## config.mk

```make
export PLATFORM = ihp-sg13g2
export DESIGN_NAME = aes_inv_key_expansion
export DESIGN_NICKNAME = d
export VERILOG_FILES = /design/src/rtl/aes_inv_key_expansion.sv
export SDC_FILE = /design/constraint.sdc
export NUM_CORES = 2
export LEC_CHECK = 0
export BUFFER_PORTS_ARGS = -buffer_cell sg13g2_buf_2
export CAP_MARGIN = 20
export CORE_ASPECT_RATIO = 0.7
export CORE_UTILIZATION = 65
export DETAILED_ROUTE_END_ITERATION = 6
export GPL_TIMING_DRIVEN = 0
export PLACE_DENSITY = 0.82
export SLEW_MARGIN = 25
export SYNTH_ARGS = -nofsm -noshare
export SYNTH_HDL_FRONTEND = slang
export SYNTH_SLANG_ARGS = --single-unit
```

## constraint.sdc

```tcl
create_clock -name clk -period 23.9 [get_ports clk]
set_input_delay 2.39 -clock clk [delete_from_list [all_inputs] [get_ports clk]]
set_output_delay 2.39 -clock clk [all_outputs]
set_load 0.02 [all_outputs]
```

## src/rtl/aes_inv_key_expansion.sv

```systemverilog
// ---------------------------------------------------------------------------
// aes_inv_key_expansion
//   Reverse AES-128 key schedule for the decryption datapath. Loads the final
//   (round 10) key and streams round keys 10, 9, ..., 0 over valid/ready.
//   Output packing matches the forward key expansion: key_out = {w3,w2,w1,w0},
//   each word carrying its first byte in bits [31:24].
//
// Ports
//   clk        clock
//   rst_n      asynchronous active-low reset
//   start      load request, accepted only while idle (busy=0)
//   key_in     round-10 key; byte 0 in [7:0], byte 15 in [127:120]
//   key_ready  consumer accepts key_out this cycle
//   key_out    current round key {w3,w2,w1,w0}
//   key_valid  key_out / round_idx valid
//   round_idx  round number of key_out (10 down to 0)
//   busy       high from start acceptance until done
//   done       one-cycle pulse after round 0 has been accepted
//
// Optional build macro
//   AES_INV_KEY_ZEROIZE_EN : clear the key registers and rcon when the last
//   key is accepted, so key_out reads 0 in DONE and IDLE. When undefined the
//   round-0 (cipher) key stays visible on key_out until the next start/reset.
// ---------------------------------------------------------------------------

// Clocked AES S-box: one byte in, registered substituted byte out.
module aes_inv_key_sbox (
  input  logic       clk,
  input  logic       rst_n,
  input  logic [7:0] din,
  output logic [7:0] dout
);

  logic [7:0] dout_r;

  // GF(2^8) multiply modulo x^8 + x^4 + x^3 + x + 1.
  function automatic logic [7:0] gf_mul(input logic [7:0] a, input logic [7:0] b);
    logic [7:0] p;
    logic [7:0] aa;
    p  = 8'h00;
    aa = a;
    for (int i = 0; i < 8; i++) begin
      if (b[i]) begin
        p = p ^ aa;
      end else begin
        p = p;
      end
      aa = aa[7] ? ((aa << 1) ^ 8'h1b) : (aa << 1);
    end
    return p;
  endfunction

  // Multiplicative inverse as a^254 (maps 0 to 0 as the S-box requires).
  function automatic logic [7:0] gf_inv(input logic [7:0] a);
    logic [7:0] r;
    logic [7:0] p;
    r = 8'h01;
    p = a;
    for (int i = 0; i < 8; i++) begin
      if (i != 0) begin
        r = gf_mul(r, p);
      end else begin
        r = r;
      end
      p = gf_mul(p, p);
    end
    return r;
  endfunction

  // Forward S-box: inverse followed by the affine transform.
  function automatic logic [7:0] sbox_fn(input logic [7:0] a);
    logic [7:0] x;
    x = gf_inv(a);
    return x ^ {x[6:0], x[7]} ^ {x[5:0], x[7:6]} ^ {x[4:0], x[7:5]}
             ^ {x[3:0], x[7:4]} ^ 8'h63;
  endfunction

  // Substitution output register.
  always_ff @(posedge clk or negedge rst_n) begin
    if (!rst_n) begin
      dout_r <= 8'h00;
    end else begin
      dout_r <= sbox_fn(din);
    end
  end

  assign dout = dout_r;

endmodule

module aes_inv_key_expansion #(
  parameter int         NUM_ROUNDS = 10,
  parameter logic [7:0] RCON_INIT  = 8'h36
) (
  input  logic         clk,
  input  logic         rst_n,
  input  logic         start,
  input  logic [127:0] key_in,
  input  logic         key_ready,
  output logic [127:0] key_out,
  output logic         key_valid,
  output logic [3:0]   round_idx,
  output logic         busy,
  output logic         done
);

  typedef enum logic [1:0] {
    ST_IDLE  = 2'd0,
    ST_WAIT  = 2'd1,
    ST_VALID = 2'd2,
    ST_DONE  = 2'd3
  } state_t;

  state_t      state_r;
  state_t      state_nxt_s;
  logic        load_s;
  logic        step_s;
  logic        finish_s;

  logic [31:0] r0_r, r1_r, r2_r, r3_r;
  logic [7:0]  rcon_r;
  logic [3:0]  round_r;
  logic        key_valid_r;
  logic        busy_r;
  logic        done_r;

  logic [31:0] t_s;
  logic [31:0] rot_s;
  logic [31:0] sub_s;

  // Byte reversal of one key_in word into the {first byte in [31:24]} layout.
  function automatic logic [31:0] bswap32(input logic [31:0] w);
    return {w[7:0], w[15:8], w[23:16], w[31:24]};
  endfunction

  // Inverse Rcon step: divide by x in GF(2^8) (0x8d = x^-1 reduction term).
  function automatic logic [7:0] rcon_prev(input logic [7:0] rc);
    return rc[0] ? ((rc >> 1) ^ 8'h8d) : (rc >> 1);
  endfunction

  // R3^R2 is the new w3 after a step, i.e. the word that fed SubWord on the
  // forward side; the sboxes track it continuously and settle during WAIT.
  assign t_s   = r3_r ^ r2_r;
  assign rot_s = {t_s[23:16], t_s[15:8], t_s[7:0], t_s[31:24]};

  genvar gi;
  generate
    for (gi = 0; gi < 4; gi++) begin : g_sbox
      aes_inv_key_sbox u_sbox (
        .clk  (clk),
        .rst_n(rst_n),
        .din  (rot_s[gi*8 +: 8]),
        .dout (sub_s[gi*8 +: 8])
      );
    end
  endgenerate

  // FSM next-state and control strobes.
  always_comb begin
    state_nxt_s = state_r;
    load_s      = 1'b0;
    step_s      = 1'b0;
    finish_s    = 1'b0;
    case (state_r)
      ST_IDLE: begin
        if (start) begin
          load_s      = 1'b1;
          state_nxt_s = ST_WAIT;
        end else begin
          state_nxt_s = ST_IDLE;
        end
      end
      ST_WAIT: begin
        state_nxt_s = ST_VALID;
      end
      ST_VALID: begin
        if (key_ready) begin
          if (round_r != 4'd0) begin
            step_s      = 1'b1;
            state_nxt_s = ST_WAIT;
          end else begin
            finish_s    = 1'b1;
            state_nxt_s = ST_DONE;
          end
        end else begin
          state_nxt_s = ST_VALID;
        end
      end
      ST_DONE: begin
        // start is deliberately not looked at here.
        state_nxt_s = ST_IDLE;
      end
      default: begin
        state_nxt_s = ST_IDLE;
      end
    endcase
  end

  // FSM state and registered status outputs.
  always_ff @(posedge clk or negedge rst_n) begin
    if (!rst_n) begin
      state_r     <= ST_IDLE;
      key_valid_r <= 1'b0;
      busy_r      <= 1'b0;
      done_r      <= 1'b0;
    end else begin
      state_r     <= state_nxt_s;
      key_valid_r <= (state_nxt_s == ST_VALID);
      busy_r      <= (state_nxt_s == ST_WAIT) || (state_nxt_s == ST_VALID);
      done_r      <= (state_nxt_s == ST_DONE);
    end
  end

  // Key words, rcon and round counter.
  always_ff @(posedge clk or negedge rst_n) begin
    if (!rst_n) begin
      r0_r    <= 32'h0000_0000;
      r1_r    <= 32'h0000_0000;
      r2_r    <= 32'h0000_0000;
      r3_r    <= 32'h0000_0000;
      rcon_r  <= RCON_INIT;
      round_r <= 4'd0;
    end else if (load_s) begin
      r0_r    <= bswap32(key_in[31:0]);
      r1_r    <= bswap32(key_in[63:32]);
      r2_r    <= bswap32(key_in[95:64]);
      r3_r    <= bswap32(key_in[127:96]);
      rcon_r  <= RCON_INIT;
      round_r <= 4'(NUM_ROUNDS);
    end else if (step_s) begin
      r3_r    <= r3_r ^ r2_r;
      r2_r    <= r2_r ^ r1_r;
      r1_r    <= r1_r ^ r0_r;
      r0_r    <= r0_r ^ sub_s ^ {rcon_r, 24'h00_0000};
      rcon_r  <= rcon_prev(rcon_r);
      round_r <= round_r - 4'd1;
`ifdef AES_INV_KEY_ZEROIZE_EN
    end else if (finish_s) begin
      // Cleared as DONE is entered so key_out already reads 0 in DONE.
      r0_r    <= 32'h0000_0000;
      r1_r    <= 32'h0000_0000;
      r2_r    <= 32'h0000_0000;
      r3_r    <= 32'h0000_0000;
      rcon_r  <= 8'h00;
      round_r <= round_r;
`endif
    end else begin
      r0_r    <= r0_r;
      r1_r    <= r1_r;
      r2_r    <= r2_r;
      r3_r    <= r3_r;
      rcon_r  <= rcon_r;
      round_r <= round_r;
    end
  end

  assign key_out   = {r3_r, r2_r, r1_r, r0_r};
  assign key_valid = key_valid_r;
  assign round_idx = round_r;
  assign busy      = busy_r;
  assign done      = done_r;

endmodule

```

# After elaboration in Yosys (flattened, before gate mapping)
# Index checks and enable logic that the tools add are counted.
[classes]
add_sub_neg = 1
eq_ne = 6
n_mux = 834
n_bitwise = 782
reduce_logical = 4
[op_table]
columns = ["operator", "n"]
rows = [
  ["$mux 8", 423],
  ["$xor 8x8->8", 380],
  ["$mux 5", 368],
  ["$not 4->4", 368],
  ["$mux 32", 8],
  ["$xor 32x32->32", 5],
  ["$mux 7", 4],
  ["$not 1->1 const A", 28],
  ["$mux 4", 6],
  ["$mux 6", 4],
  ["$mux 2", 6],
  ["$mux 3", 4],
  ["$mux 1", 10],
  ["$eq 2x2->1 const B", 4],
  ["$pmux 2 s4", 1],
  ["$eq 2x1->1 const B", 2],
  ["$not 3->4", 1],
  ["$reduce_bool 4->1", 1],
  ["$sub 4x1->4 const B", 1],
  ["$logic_not 2->1", 1],
  ["$reduce_bool 2->1", 1],
  ["$logic_or 1x1->1", 1],
]
[totals]
register_bits = 177
inputBits = 132
output_inout_bits = 135

# Depth between registers and ports, before layout
[logic_depth]
word_depth = 133
mapped_depth = 74
mapped_depth_nobuf = 50

# Modules after synthesis
# From an unflattened synthesis, not the netlist that was laid out.
[hier_totals]
cells_unflattened = 10532
area_unflattened_um2 = 120351.1
[by_module_without_submodules]
columns = ["mod", "instances", "cells_each", "area_per_inst_um2", "seq_area_each_um2"]
rows = [
  ["aes_inv_key_sbox (g_sbox[1].u_sbox ...)", 3, 2397, 25994.2, 391.9],
  ["aes_inv_key_sbox (g_sbox[0].u_sbox)", 1, 2392, 26614.0, 391.9],
  ["aes_inv_key_expansion", 1, 949, 15754.4, 7103.4],
]

# Worst setup path after synthesis
# Ideal clock, no wire load.
[synth_timing]
path_type = "flip-flop to flip-flop"
startpoint = "register r2_r[4]"
endpoint = "register g_sbox[1].u_sbox.dout_r[3]"
setup_time_ps = 127
t_arrival_ps = 8120
required_ps = 23773
path_slack_ps = 15653
path_stages_with_launch = 69
path_cell_list = "dfrbpq_1 > buf_4 > xnor2_1 > buf_4 > xnor2_1 > buf_2 > mux4_1 > o21ai_1 > xor2_1 > buf_4 > mux2_1 > buf_4 > xnor2_1 > xor2_1 > buf_4 > nor2_1 > buf_4 > xor2_1 > [33 not listed] > xnor2_1 > or3_1 > and3_1 > or3_1 > a21o_1 > buf_1 > and3_1 > buf_1 > or2_1 > buf_8 > xor2_1 > o21ai_1 > nand4_1 > xnor2_1 > xnor2_1 > xnor2_1 > xnor2_1 > xor2_1"
[synth_via]
elab_chain_cells = 124
[synth_lines]
columns = ["element", "line", "source"]
rows = [
  ["from (decl)", "120", "logic [31:0] r0_r, r1_r, r2_r, r3_r;"],
  ["from (signal assigned)", "226", "r2_r <= bswap32(key_in[95:64]);"],
  ["from (signal assigned)", "232", "r2_r <= r2_r ^ r1_r;"],
  ["from (signal assigned)", "250", "r2_r <= r2_r;"],
  ["$xor 32x32->32 *", "143", "assign t_s = r3_r ^ r2_r;"],
  ["$xor 8x8->8", "44", "p = p ^ aa;"],
  ["$mux 8", "43", "if (b[i]) begin"],
  ["$xor 8x8->8", "44", ""],
  ["$mux 8", "43", ""],
  ["$xor 8x8->8", "44", ""],
  ["$mux 8", "43", ""],
  ["$xor 8x8->8", "44", ""],
  ["[106 not listed]", "-", ""],
  ["$xor 8x8->8", "44", ""],
  ["$mux 8", "43", ""],
  ["$xor 8x8->8", "44", ""],
  ["$mux 8", "43", ""],
  ["$xor 8x8->8", "44", ""],
  ["$mux 8 *", "43", ""],
  ["$xor 8x8->8 (3 in a row)", "74", "return x ^ {x[6:0], x[7]} ^ {x[5:0], x[7:6]} ^ {x[4:0], x[7:5]}"],
  ["$xor 8x8->8 *", "75", "^ {x[3:0], x[7:4]} ^ 8'h63;"],
  ["to (signal assigned)", "83", "dout_r <= sbox_fn(din);"],
  ["to (decl)", "34", "logic [7:0] dout_r;"],
]
# Every way passes the cells marked *; elsewhere a longest branch is shown, timed or not.
# A chain may end at the register's enable or synchronous reset.

# Worst setup path in the final report
[layout_timing]
startpoint = "register r2_r[2]"
endpoint = "register g_sbox[1].u_sbox.dout_r[5]"
[layout_via]
elab_chain_cells = 126
[layout_lines]
columns = ["element", "line", "source"]
rows = [
  ["$xor 32x32->32 *", "143", ""],
  ["$not 4->4 (no line)", "-", ""],
  ["$mux 5", "48", "aa = aa[7] ? ((aa << 1) ^ 8'h1b) : (aa << 1);"],
  ["$xor 8x8->8 or $not 4->4 (tied branches)", "-", ""],
  ["$mux 8 or $mux 5 (tied branches)", "43, 48", ""],
  ["$xor 8x8->8", "44", ""],
  ["$mux 8", "43", ""],
  ["$xor 8x8->8", "44", ""],
  ["[108 not listed]", "-", ""],
  ["$mux 8", "43", ""],
  ["$xor 8x8->8", "44", ""],
  ["$mux 8", "43", ""],
  ["$xor 8x8->8", "44", ""],
  ["$mux 8 *", "43", ""],
  ["$xor 8x8->8 (3 in a row)", "74", ""],
  ["$xor 8x8->8 *", "75", ""],
  ["$not 4->4 (no line) *", "-", ""],
]
# Marked as above.

==> summary.txt <==
Yosys
  – Syn nets: 9463
  – Dominant synthesized flop cell: dfrbpq_1
  – Mapped Area: 107200 um2
  – Synth cell types: 41
  – Seq/Total Area, Yosys: 0.08088
  – Area contributors post-synth: xnor2_1 (29%), nor2_1 (8.2%), dfrbpq_1 (8.1%)
  – Ys Warns: 1
  – Post-synth top area share: 0.2940
  – Synth Area per Inst: 11.49 um2
  – Post-synth top area cell: xnor2_1
  – Syn Inst Count: 9331
  – Flops & latches, synth: 177

Clock network
  – Worst-skew pair later-pin latency: 320 ps
  – Post-CTS Resized: 0
  – Setup Buffers After CTS: 0
  – CTS tree: done
  – Clock root cell: buf_16
  – Largest buffer count on any clock path: 3
  – Clock buffer count from CTS: 49
  – Clock-pin slew on the worst setup and hold paths: 20 ps
  – H-tree depth: 5
  – CTS Hold Buffers Added: 0
  – Total clock sinks: 177

STA
  – Final worst path period share: 0.4990
  – Final setup fails: 0
  – Worst-margin pin slew: 496.5 ps
  – Slew headroom: 0.8020
  – Min Tclk post-route: 11930 ps
  – Peak Freq: 0.08386 GHz
  – Hold violation count in the final report: 0
  – Final Slew Violations: 0
  – Final setup skew: 11.73 ps
  – Max-fanout violation count: 1
  – RSZ-0062 raised after global routing: no
  – Setup tns final: 0 ps

Outcome
  – Failing checks: max-fanout violations
  – Status: finished with violations

Setup path
  – Max stage delay cell, worst path: xnor2_1
  – R2R cell count: 69
  – Startpoint types: register
  – Worst-path fanout max: 8
  – Req. time, crit path: 24080 ps
  – Crit path arrival time: 12110 ps
  – Largest stage delay, worst path: 500 ps
  – Worst Setup End Kind: register
  – Most used cell, CP: xnor2_1
  – Critical path class: register to register

GRT
  – Total gr overflow: 0
  – Pin count of the biggest net entering global routing: 17
  – Total track usage: 0.2110
  – Vias in the first global route: 66214
  – Antenna violations before repair: 1
  – First-pass GRT wire length: 488.3 mm

Floorplanning
  – Die footprint: 195000 um2
  – Starting Density: 0.6573
  – Chip height: 374.8 um
  – Core area: 163100 um2
  – Placement row count: 89
  – Die width: 520.4 um
  – Tap cell count: 0
  – IO Pins: 267

Drt
  – Metal2 WL: 126.7 mm
  – Vias: 69556
  – Drt wl/cell: 32.26 um
  – Initial DRT Pass Iterations: 5
  – Metal4 wire length: 39.99 mm
  – ANT nets after route: 0
  – DRC violations left: 0
  – Final WL: 331.7 mm
  – DR WL Metal3: 153.7 mm
  – Iter 0 DRT Violations: 6303
  – Vias per std cell: 6.764

Final layout
  – Nets: 10401
  – Share of cells above drive strength 1: 0.09512
  – Area Overhead vs Synth: 8.609%

Placement
  – I/O Buffers: 266
  – Hpwl dp: 278.4 mm
  – GP Congestion: 0.6326

Job
  – Max-capacitance violation count: 0

Min path
  – Worst Hold Class: register to register
  – Hold depth: 2
-- metal layers --
layer | global-route usage | vias to the layer above | share of wire
Metal2 | 0.4285 | 31433 | 0.38
Metal5 | 0.01823 | - | 0.034
Metal3 | 0.3653 | 5280 | 0.46
Metal1 | - | 32192 | -
Metal4 | 0.03758 | 651 | 0.12
-- worst max-delay path, delay by kind of cell, from the launching register on --
family                 cells  cell delay (ps)
buffers and inverters     22             3820
flip-flops                 1              180
AO/OA/AOI/OAI             10             1210
XOR/XNOR                  31             5770
multiplexers               1              230
AND/OR/NAND/NOR            5              570
-- flip-flops by register name (all words and copies together) (netlist names) --
register / cells
r3_r: 32
busy: 1
g_sbox.u_sbox.dout: 32
r2_r: 32
round_idx: 4
r1_r: 32
r0_r: 32
rcon_r: 8
state_r: 2
done: 1
key_valid: 1
-- worst paths after layout --
check	end	slack (ps)	from
worst max-delay path	g_sbox[1].u_sbox.dout[5]$_DFF_PN0_	11970	r2_r[2]$_DFFE_PN0P_
worst min-delay path	round_idx[3]$_DFFE_PN0P_	330	round_idx[3]$_DFFE_PN0P_
worst max register to register	g_sbox[1].u_sbox.dout[5]$_DFF_PN0_	11970	r2_r[2]$_DFFE_PN0P_
worst min register to register	round_idx[3]$_DFFE_PN0P_	330	round_idx[3]$_DFFE_PN0P_
max in group asynchronous	r1_r[21]$_DFFE_PN0P_	19730	rst_n
min in group asynchronous	r0_r[8]$_DFFE_PN0P_	2710	rst_n
-- kinds of logic (layout without fill, tap and decap cells) --
kind of cell,Yosys count,after routing,share of synthesized area
AND/OR/NAND/NOR,3347,3347,0.2594
XOR/XNOR,2752,2752,0.3726
AO/OA/AOI/OAI,1528,1528,0.1427
buffers and inverters,1369,2320,0.1169
flip-flops,177,177,0.08088
multiplexers,158,158,0.02754
other,0,1,0
-- cell type report --
type | count | area, um2
antenna | 1 | 5.443
buffer | 1269 | 11980
clock buffer | 49 | 2223
clock inverter | 15 | 81.65
fill | 8514 | 46660
inverter | 100 | 549.8
multi-input combinational | 7785 | 86000
sequential | 177 | 8671
timing repair buffer | 887 | 6920
-- metrics by stage --
stage | setup WS, ps | std cells | utilization | hold WS [ps] | cell area, um2
floorplan | 15650 | 9331 | - | 283.4 | 107200
global placement | 14270 | 9597 | 0.6721 | 304.8 | 109600
detailed placement | 12290 | 10218 | 0.6998 | 314.4 | 114100
CTS | 12300 | 10282 | 0.7139 | 324.9 | 116400
global route | 11500 | 10283 | 0.7139 | 345.9 | 116400
finish | 11970 | 10283 | 0.7139 | 333.9 | 116400
-- placed cells by master, fill, tap and decap left out, types with 37 or more instances in the layout --
cell	n
a21o_1	97
a21oi_1	452
a221oi_1	120
a22oi_1	197
and2_1	98
and3_1	52
and4_1	37
buf_1	1277
buf_16	49
buf_2	662
buf_4	164
buf_8	53
dfrbpq_1	177
inv_1	114
mux2_1	151
nand2_1	928
nand2b_1	79
nand3_1	281
nand4_1	60
nor2_1	1206
nor2b_1	52
nor3_1	284
nor4_1	77
o21ai_1	648
or2_1	49
or3_1	62
xnor2_1	2171
xor2_1	581
-- synthesized netlist by cell type (62+ instances only) --
master / instances
nor4_1: 77
mux2_1: 151
a21oi_1: 452
nand2b_1: 79
nand3_1: 281
a22oi_1: 197
inv_1: 99
buf_1: 656
o21ai_1: 648
xnor2_1: 2171
dfrbpq_1: 177
and2_1: 98
a221oi_1: 120
or3_1: 62
xor2_1: 581
nand2_1: 928
a21o_1: 97
buf_4: 164
nor3_1: 284
nor2_1: 1206
buf_2: 396
Power is not shown: default switching activity piles up to over one toggle a cycle in this logic, so the estimate is an artifact.
